`config.mk`:
```
export PLATFORM = ihp-sg13g2
export DESIGN_NAME = cfar_stream_detector
export DESIGN_NICKNAME = d
export VERILOG_FILES = /design/src/rtl/cfar_stream_detector.sv
export SDC_FILE = /design/constraint.sdc
export NUM_CORES = 2
export LEC_CHECK = 0
export BUFFER_PORTS_ARGS = -buffer_cell sg13g2_buf_2
export CORE_UTILIZATION = 68
export CTS_CLUSTER_DIAMETER = 100
export DETAILED_ROUTE_END_ITERATION = 8
export MAX_ROUTING_LAYER = Metal4
export PLACE_DENSITY = 0.86
export SYNTH_ARGS = -nofsm -noshare
export SYNTH_HDL_FRONTEND = slang
export SYNTH_SLANG_ARGS = --single-unit
```
`constraint.sdc`:
```
create_clock -name clk -period 12 [get_ports clk]
set_input_delay 2.4 -clock clk [delete_from_list [all_inputs] [get_ports clk]]
set_output_delay 2.4 -clock clk [all_outputs]
set_load 0.03 [all_outputs]
```
`src/rtl/cfar_stream_detector.sv`:
```
// Streaming CA/SOCA/GOCA CFAR detector with a self-flushing sliding window.
// One decision per accepted sample; sums registered, then compare, then output.
module cfar_stream_detector #(
    parameter int INPUT_WIDTH = 16,
    parameter int INDEX_WIDTH = 10,
    parameter int N_TRAIN     = 8,
    parameter int N_GUARD     = 2,
    parameter int ALPHA_WIDTH = 8,
    parameter int ALPHA_FRAC  = 4
) (
    input  logic                   clk,
    input  logic                   reset,
    input  logic [1:0]             mode,
    input  logic [ALPHA_WIDTH-1:0] alpha,
    input  logic                   input_valid,
    output logic                   input_ready,
    input  logic [INPUT_WIDTH-1:0] power_in,
    input  logic [INDEX_WIDTH-1:0] index_in,
    input  logic                   eop_in,
    output logic                   out_valid,
    output logic                   out_detect,
    output logic [INDEX_WIDTH-1:0] out_index,
    output logic [INPUT_WIDTH-1:0] out_power,
    output logic                   out_eop,
    output logic                   busy
);
    localparam int D    = N_TRAIN + N_GUARD;
    localparam int W    = 2 * D + 1;
    localparam int SW   = INPUT_WIDTH + $clog2(N_TRAIN) + 1;
    localparam int PW   = SW + ALPHA_WIDTH + ALPHA_FRAC + 2;
    localparam int CW   = $clog2(D + 1);
    localparam int LAG0 = D + N_GUARD + 1;

    localparam logic [PW-1:0] K1 = PW'(N_TRAIN) << ALPHA_FRAC;
    localparam logic [PW-1:0] K2 = K1 << 1;

    typedef struct packed {
        logic                   v;
        logic                   e;
        logic [INDEX_WIDTH-1:0] ix;
        logic [INPUT_WIDTH-1:0] p;
    } cell_t;

    typedef enum logic [1:0] {
        S_IDLE,
        S_RUN,
        S_FLUSH
    } state_t;

    state_t                 state_q;
    logic                   ready_q;
    logic [CW-1:0]          cnt_q;
    logic [1:0]             mode_q;
    logic [ALPHA_WIDTH-1:0] alpha_q;

    cell_t                  win_q [W];
    cell_t                  win_d [W];
    cell_t                  new_cell;
    logic [SW-1:0]          lead_q;
    logic [SW-1:0]          lead_d;
    logic [SW-1:0]          lag_q;
    logic [SW-1:0]          lag_d;
    logic                   dec_q;
    logic                   dec_d;

    logic                   accept;
    logic                   start;
    logic                   shift;

    assign input_ready = ready_q;
    assign accept      = input_valid && ready_q;
    assign start       = accept && (state_q == S_IDLE);
    assign shift       = accept || (state_q == S_FLUSH);

    always_ff @(posedge clk) begin
        if (reset) begin
            state_q <= S_IDLE;
            ready_q <= 1'b1;
            cnt_q   <= '0;
            mode_q  <= '0;
            alpha_q <= '0;
        end else begin
            unique case (state_q)
                S_IDLE: begin
                    if (accept) begin
                        mode_q  <= mode;
                        alpha_q <= alpha;
                        if (eop_in) begin
                            state_q <= S_FLUSH;
                            ready_q <= 1'b0;
                            cnt_q   <= CW'(D - 1);
                        end else begin
                            state_q <= S_RUN;
                        end
                    end
                end
                S_RUN: begin
                    if (accept && eop_in) begin
                        state_q <= S_FLUSH;
                        ready_q <= 1'b0;
                        cnt_q   <= CW'(D - 1);
                    end
                end
                S_FLUSH: begin
                    if (cnt_q == '0) begin
                        state_q <= S_IDLE;
                        ready_q <= 1'b1;
                    end else begin
                        cnt_q <= cnt_q - 1'b1;
                    end
                end
                default: begin
                    state_q <= S_IDLE;
                    ready_q <= 1'b1;
                end
            endcase
        end
    end

    // A new frame starts from an empty window so no cell of the old frame leaks in.
    always_comb begin
        new_cell = '0;
        if (accept) begin
            new_cell.v  = 1'b1;
            new_cell.e  = eop_in;
            new_cell.ix = index_in;
            new_cell.p  = power_in;
        end
        for (int i = 0; i < W; i++) begin
            win_d[i] = win_q[i];
        end
        lead_d = lead_q;
        lag_d  = lag_q;
        if (shift) begin
            win_d[0] = new_cell;
            for (int i = 1; i < W; i++) begin
                if (start) begin
                    win_d[i] = '0;
                end else begin
                    win_d[i] = win_q[i-1];
                end
            end
            if (start) begin
                lead_d = SW'(new_cell.p);
                lag_d  = '0;
            end else begin
                lead_d = lead_q + SW'(new_cell.p)
                       - SW'(win_q[N_TRAIN-1].p);
                lag_d  = lag_q + SW'(win_q[LAG0-1].p)
                       - SW'(win_q[W-1].p);
            end
        end
        dec_d = shift && win_d[D].v;
    end

    always_ff @(posedge clk) begin
        if (reset) begin
            for (int i = 0; i < W; i++) begin
                win_q[i] <= '0;
            end
            lead_q <= '0;
            lag_q  <= '0;
            dec_q  <= 1'b0;
        end else begin
            for (int i = 0; i < W; i++) begin
                win_q[i] <= win_d[i];
            end
            lead_q <= lead_d;
            lag_q  <= lag_d;
            dec_q  <= dec_d;
        end
    end

    logic          lead_ok;
    logic          lag_ok;
    logic          both;
    logic          ca;
    logic [SW-1:0] lo;
    logic [SW-1:0] hi;
    logic [PW-1:0] cut;
    logic [PW-1:0] av;
    logic [PW-1:0] lhs_d;
    logic [PW-1:0] rhs_d;
    logic          en_d;

    // Both sides of the inequality are scaled so no division is needed.
    always_comb begin
        lead_ok = 1'b1;
        lag_ok  = 1'b1;
        for (int i = 0; i < N_TRAIN; i++) begin
            lead_ok &= win_q[i].v;
            lag_ok  &= win_q[W-1-i].v;
        end
        lo    = (lead_q < lag_q) ? lead_q : lag_q;
        hi    = (lead_q < lag_q) ? lag_q : lead_q;
        cut   = PW'(win_q[D].p);
        av    = PW'(alpha_q);
        both  = lead_ok && lag_ok;
        ca    = (mode_q == 2'd0) || (mode_q == 2'd3);
        lhs_d = '0;
        rhs_d = '0;
        en_d  = 1'b1;
        unique case (1'b1)
            both && ca: begin
                lhs_d = cut * K2;
                rhs_d = av * (PW'(lead_q) + PW'(lag_q));
            end
            both && (mode_q == 2'd1): begin
                lhs_d = cut * K1;
                rhs_d = av * PW'(lo);
            end
            both && (mode_q == 2'd2): begin
                lhs_d = cut * K1;
                rhs_d = av * PW'(hi);
            end
            lead_ok && !lag_ok: begin
                lhs_d = cut * K1;
                rhs_d = av * PW'(lead_q);
            end
            !lead_ok && lag_ok: begin
                lhs_d = cut * K1;
                rhs_d = av * PW'(lag_q);
            end
            default: begin
                en_d = 1'b0;
            end
        endcase
    end

    logic                   s1_v_q;
    logic                   s1_en_q;
    logic [PW-1:0]          s1_lhs_q;
    logic [PW-1:0]          s1_rhs_q;
    logic [INDEX_WIDTH-1:0] s1_ix_q;
    logic [INPUT_WIDTH-1:0] s1_p_q;
    logic                   s1_e_q;

    logic                   ov_q;
    logic                   od_q;
    logic [INDEX_WIDTH-1:0] oix_q;
    logic [INPUT_WIDTH-1:0] op_q;
    logic                   oe_q;

    always_ff @(posedge clk) begin
        if (reset) begin
            s1_v_q   <= 1'b0;
            s1_en_q  <= 1'b0;
            s1_lhs_q <= '0;
            s1_rhs_q <= '0;
            s1_ix_q  <= '0;
            s1_p_q   <= '0;
            s1_e_q   <= 1'b0;
            ov_q     <= 1'b0;
            od_q     <= 1'b0;
            oix_q    <= '0;
            op_q     <= '0;
            oe_q     <= 1'b0;
        end else begin
            s1_v_q <= dec_q;
            if (dec_q) begin
                s1_en_q  <= en_d;
                s1_lhs_q <= lhs_d;
                s1_rhs_q <= rhs_d;
                s1_ix_q  <= win_q[D].ix;
                s1_p_q   <= win_q[D].p;
                s1_e_q   <= win_q[D].e;
            end
            ov_q <= s1_v_q;
            if (s1_v_q) begin
                od_q  <= s1_en_q && (s1_lhs_q > s1_rhs_q);
                oix_q <= s1_ix_q;
                op_q  <= s1_p_q;
                oe_q  <= s1_e_q;
            end
        end
    end

    assign out_valid  = ov_q;
    assign out_detect = od_q;
    assign out_index  = oix_q;
    assign out_power  = op_q;
    assign out_eop    = oe_q;
    assign busy       = (state_q != S_IDLE) || dec_q || s1_v_q;

endmodule

```
==> reports/results.txt <==
outcome: finished with violations
violated checks: max-fanout violations
Remaining DRCs: 0
CTS tree: done
Worst-Margin Slew: 0.814 ns
RR Startpoint: lead_q[1]$_SDFFE_PP0P_
pin count of the biggest net entering global routing: 17
RSZ-0062 raised after global routing: false
Post-Syn Instances: 9395
CTS Root Buffer Type: buf_16
I/O Pins: 71
CP bufs+invs: 3
via count: 67200
GPL Wtd Cong: 0.765
num rows: 108
post-route clock period utilization: 59.9%
Die W: 448 µm
Area contributors post-synth: dfrbpq_1, xnor2_1, nand2_1, nor2_1, o21ai_1
CTS Buf Count: 98
FF-to-FF path depth: 33
Avg Inst Size Synth: 12.3 µm²
Post-Syn Area: 116000 µm²
P&R area growth vs syn: 4.56%
WL/cell: 29.2 µm
maxcap violations: 0
area share of the largest cell type after synthesis: 26.8%
Hold Crit Class: reg -> reg
cell repeated most along the worst path: o21ai_1
DR iter-0 viols: 6581
Worst Setup Path Type: reg -> reg
final WL: 283 mm
grt Metal3 use: 26.3%
crit path max-delay cell type: a221oi_1
initial antenna violation count: 0
Worst EP arrival: 7.43 ns
Final Setup Violations: 0
CP Launch Type: flip-flop
worst hold path depth: 2
flops & latches, synth: 633
number of max-fanout violations in the final report: 1
Clk Latency, worst-skew pair: 0.37 ns
Via density: 6.92
Die Span Y: 448 µm
core area: 168000 µm²
Min-Delay Endpoint: win_q[0][292]$_SDFFE_PP0P_
Core Util, Final: 72.0%
busiest grt layer: Metal2
Leakage Power: 3580 nW
antenna viol nets, final: 0
global-route usage over all layers: 24.3%
worst stage delay on the critical path: 0.51 ns
crit-path leading delay family: compound AO/OA/AOI/OAI gates
top cell type by total area after synthesis: dfrbpq_1
r2r endpoint: s1_rhs_q[25]$_SDFFE_PP0P_
most common cell in the netlist: nand2_1
Post-CTS Setup Inserts: 0
Initial Util: 68.9%
# clock sinks: 633
post-cts resize count: 0
H-tree Lvls: 4
Final Hold Viols: 0
hold path startpoint: win_q[0][264]$_SDFFE_PP0P_
Netlist cell types: 40
relative slew slack: 67.5%
VDD IR-drop max: 2160 µV
grt total ovfl: 0
# diodes: 0
commonest register cell after synthesis: dfrbpq_1
nature of the critical path endpoint: flip-flop
Commonest cells post-synth: nand2_1, nor2_1, xnor2_1
Final min period: 7.19 ns
YS warnings: 2
die area: 201000 µm²
Peak Freq: 139 MHz
Slew Viols, Final: 0
Pwr Density: 54.0 nW/µm²
Crit path required time: 12.24 ns
Bufs on Longest Clock Path: 3
final hold slack: 0.295 ns
DP HPWL: 225 mm
Hold Buf Count CTS: 0
sequential area share after synthesis: 26.8%
CTS clk-pin slew, worst paths: 0.03 ns
I/O Buffers: 70
flop-to-flop setup slack: 4.81 ns
Metal2 usage: 43.6%
Setup TNS Final: 0 ns
maximum fanout along the worst path: 8
Pre-antenna DRT Iters: 6
nets: 9741
GRT Metal4 Usage: 2.50%
vias in the first global route: 61600
first-pass GRT wire length: 432 mm
Clock Skews: 0.0347 ns
share of layout cells above drive strength 1: 2.29%
Tap Cells: 0
[worst max path at each step]
stage | from | end | slack (ns) | cells past startpoint
floorplan | input_valid | lead_q[18]$_SDFFE_PP0P_ | 5.81 | 37
global placement | input_valid | lead_q[18]$_SDFFE_PP0P_ | 5.22 | 32
detailed placement | lead_q[1]$_SDFFE_PP0P_ | s1_rhs_q[25]$_SDFFE_PP0P_ | 5.11 | 33
CTS | lead_q[1]$_SDFFE_PP0P_ | s1_rhs_q[25]$_SDFFE_PP0P_ | 5.09 | 33
global route | lag_q[17]$_SDFFE_PP0P_ | s1_rhs_q[22]$_SDFFE_PP0P_ | 4.57 | 34
finish | lead_q[1]$_SDFFE_PP0P_ | s1_rhs_q[25]$_SDFFE_PP0P_ | 4.81 | 33
[tightest hold or removal path, delay by kind of cell, from the launching register on]
family | cells | cell delay (ns)
DFF | 1 | 0.18
and+or+nand+nor | 1 | 0.04
AOI/OAI and AO/OA | 1 | 0.06
[cell usage in the layout (no fill, tap or decap)]
cell and count:
nor2b_1 132, nor3_1 119, nand2_1 1339, nand4_1 82, nor4_1 46, a21oi_1 670, nor4_2 5, dfrbpq_1 633
a21o_1 155, or3_1 20, and4_1 30, buf_16 115, buf_1 696, nand3_1 259, xor2_1 358, a22oi_1 611
mux4_1 1, buf_2 70, a221oi_1 122, or4_1 10, nand2_2 2, and3_2 7, mux2_1 62, inv_4 1
inv_2 1, and3_1 35, nand3b_1 17, inv_1 190, or2_1 169, nor2b_2 1, nor2_1 1042, tiehi 633
a21oi_2 10, nor2_2 4, xnor2_1 963, and2_1 225, nor3_2 7, nand2b_1 144, o21ai_1 731
[power by group]
group,switching [mW],internal (mW)
Clock,0.675,1.39
Combinational,1.07,0.480
Sequential,0.0291,2.90
Total,1.77,4.76
[area by class of cell]
type / instances / area (µm²)
multi-input cells: 7378 / 73700
repair buffers: 766 / 5690
tie cells: 633 / 4590
flip-flops and latches: 633 / 31000
clock inverters: 1 / 10.9
fillers: 7978 / 47100
inverters: 191 / 1040
clock buffers: 115 / 5220
[metal layers]
| layer | wire [µm] | share of wire (%) |
|---|---|---|
| Metal2 | 129000 | 46 |
| Metal3 | 118000 | 42 |
| Metal5 | 0 | 0 |
| Metal4 | 35800 | 13 |
[cells by family after synthesis]
group,share of synthesized area (%)
flip-flops,26.8
XOR/XNOR,16.5
multiplexers,1.00
AND/OR/NAND/NOR,25.9
other,0.00626
AO/OA/AOI/OAI,20.0
buffers and inverters,9.71
[flip-flops by register name (all words and copies together), names as in the netlist, 16 cells and up]
| signal | cells |
|---|---|
| s1_rhs_q | 22 |
| lag_q | 20 |
| s1_lhs_q | 17 |
| lead_q | 20 |
| out_power | 16 |
| s1_p_q | 16 |
| win_q | 478 |
[stage by stage]
step / instance area, µm² / power [mW] / cells / worst slack (ns)
finish: 121000 / 6.54 / 9717 / 4.81
global route: 121000 / 6.72 / 9717 / 4.57
CTS: 121000 / 6.47 / 9717 / 5.09
detailed placement: 116000 / 4.42 / 9601 / 5.11
global placement: 116000 / 4.38 / 9601 / 5.22
floorplan: 121000 / 4.15 / 10000 / 5.81
No activity file was read; power rests on OpenSTA's default activity.
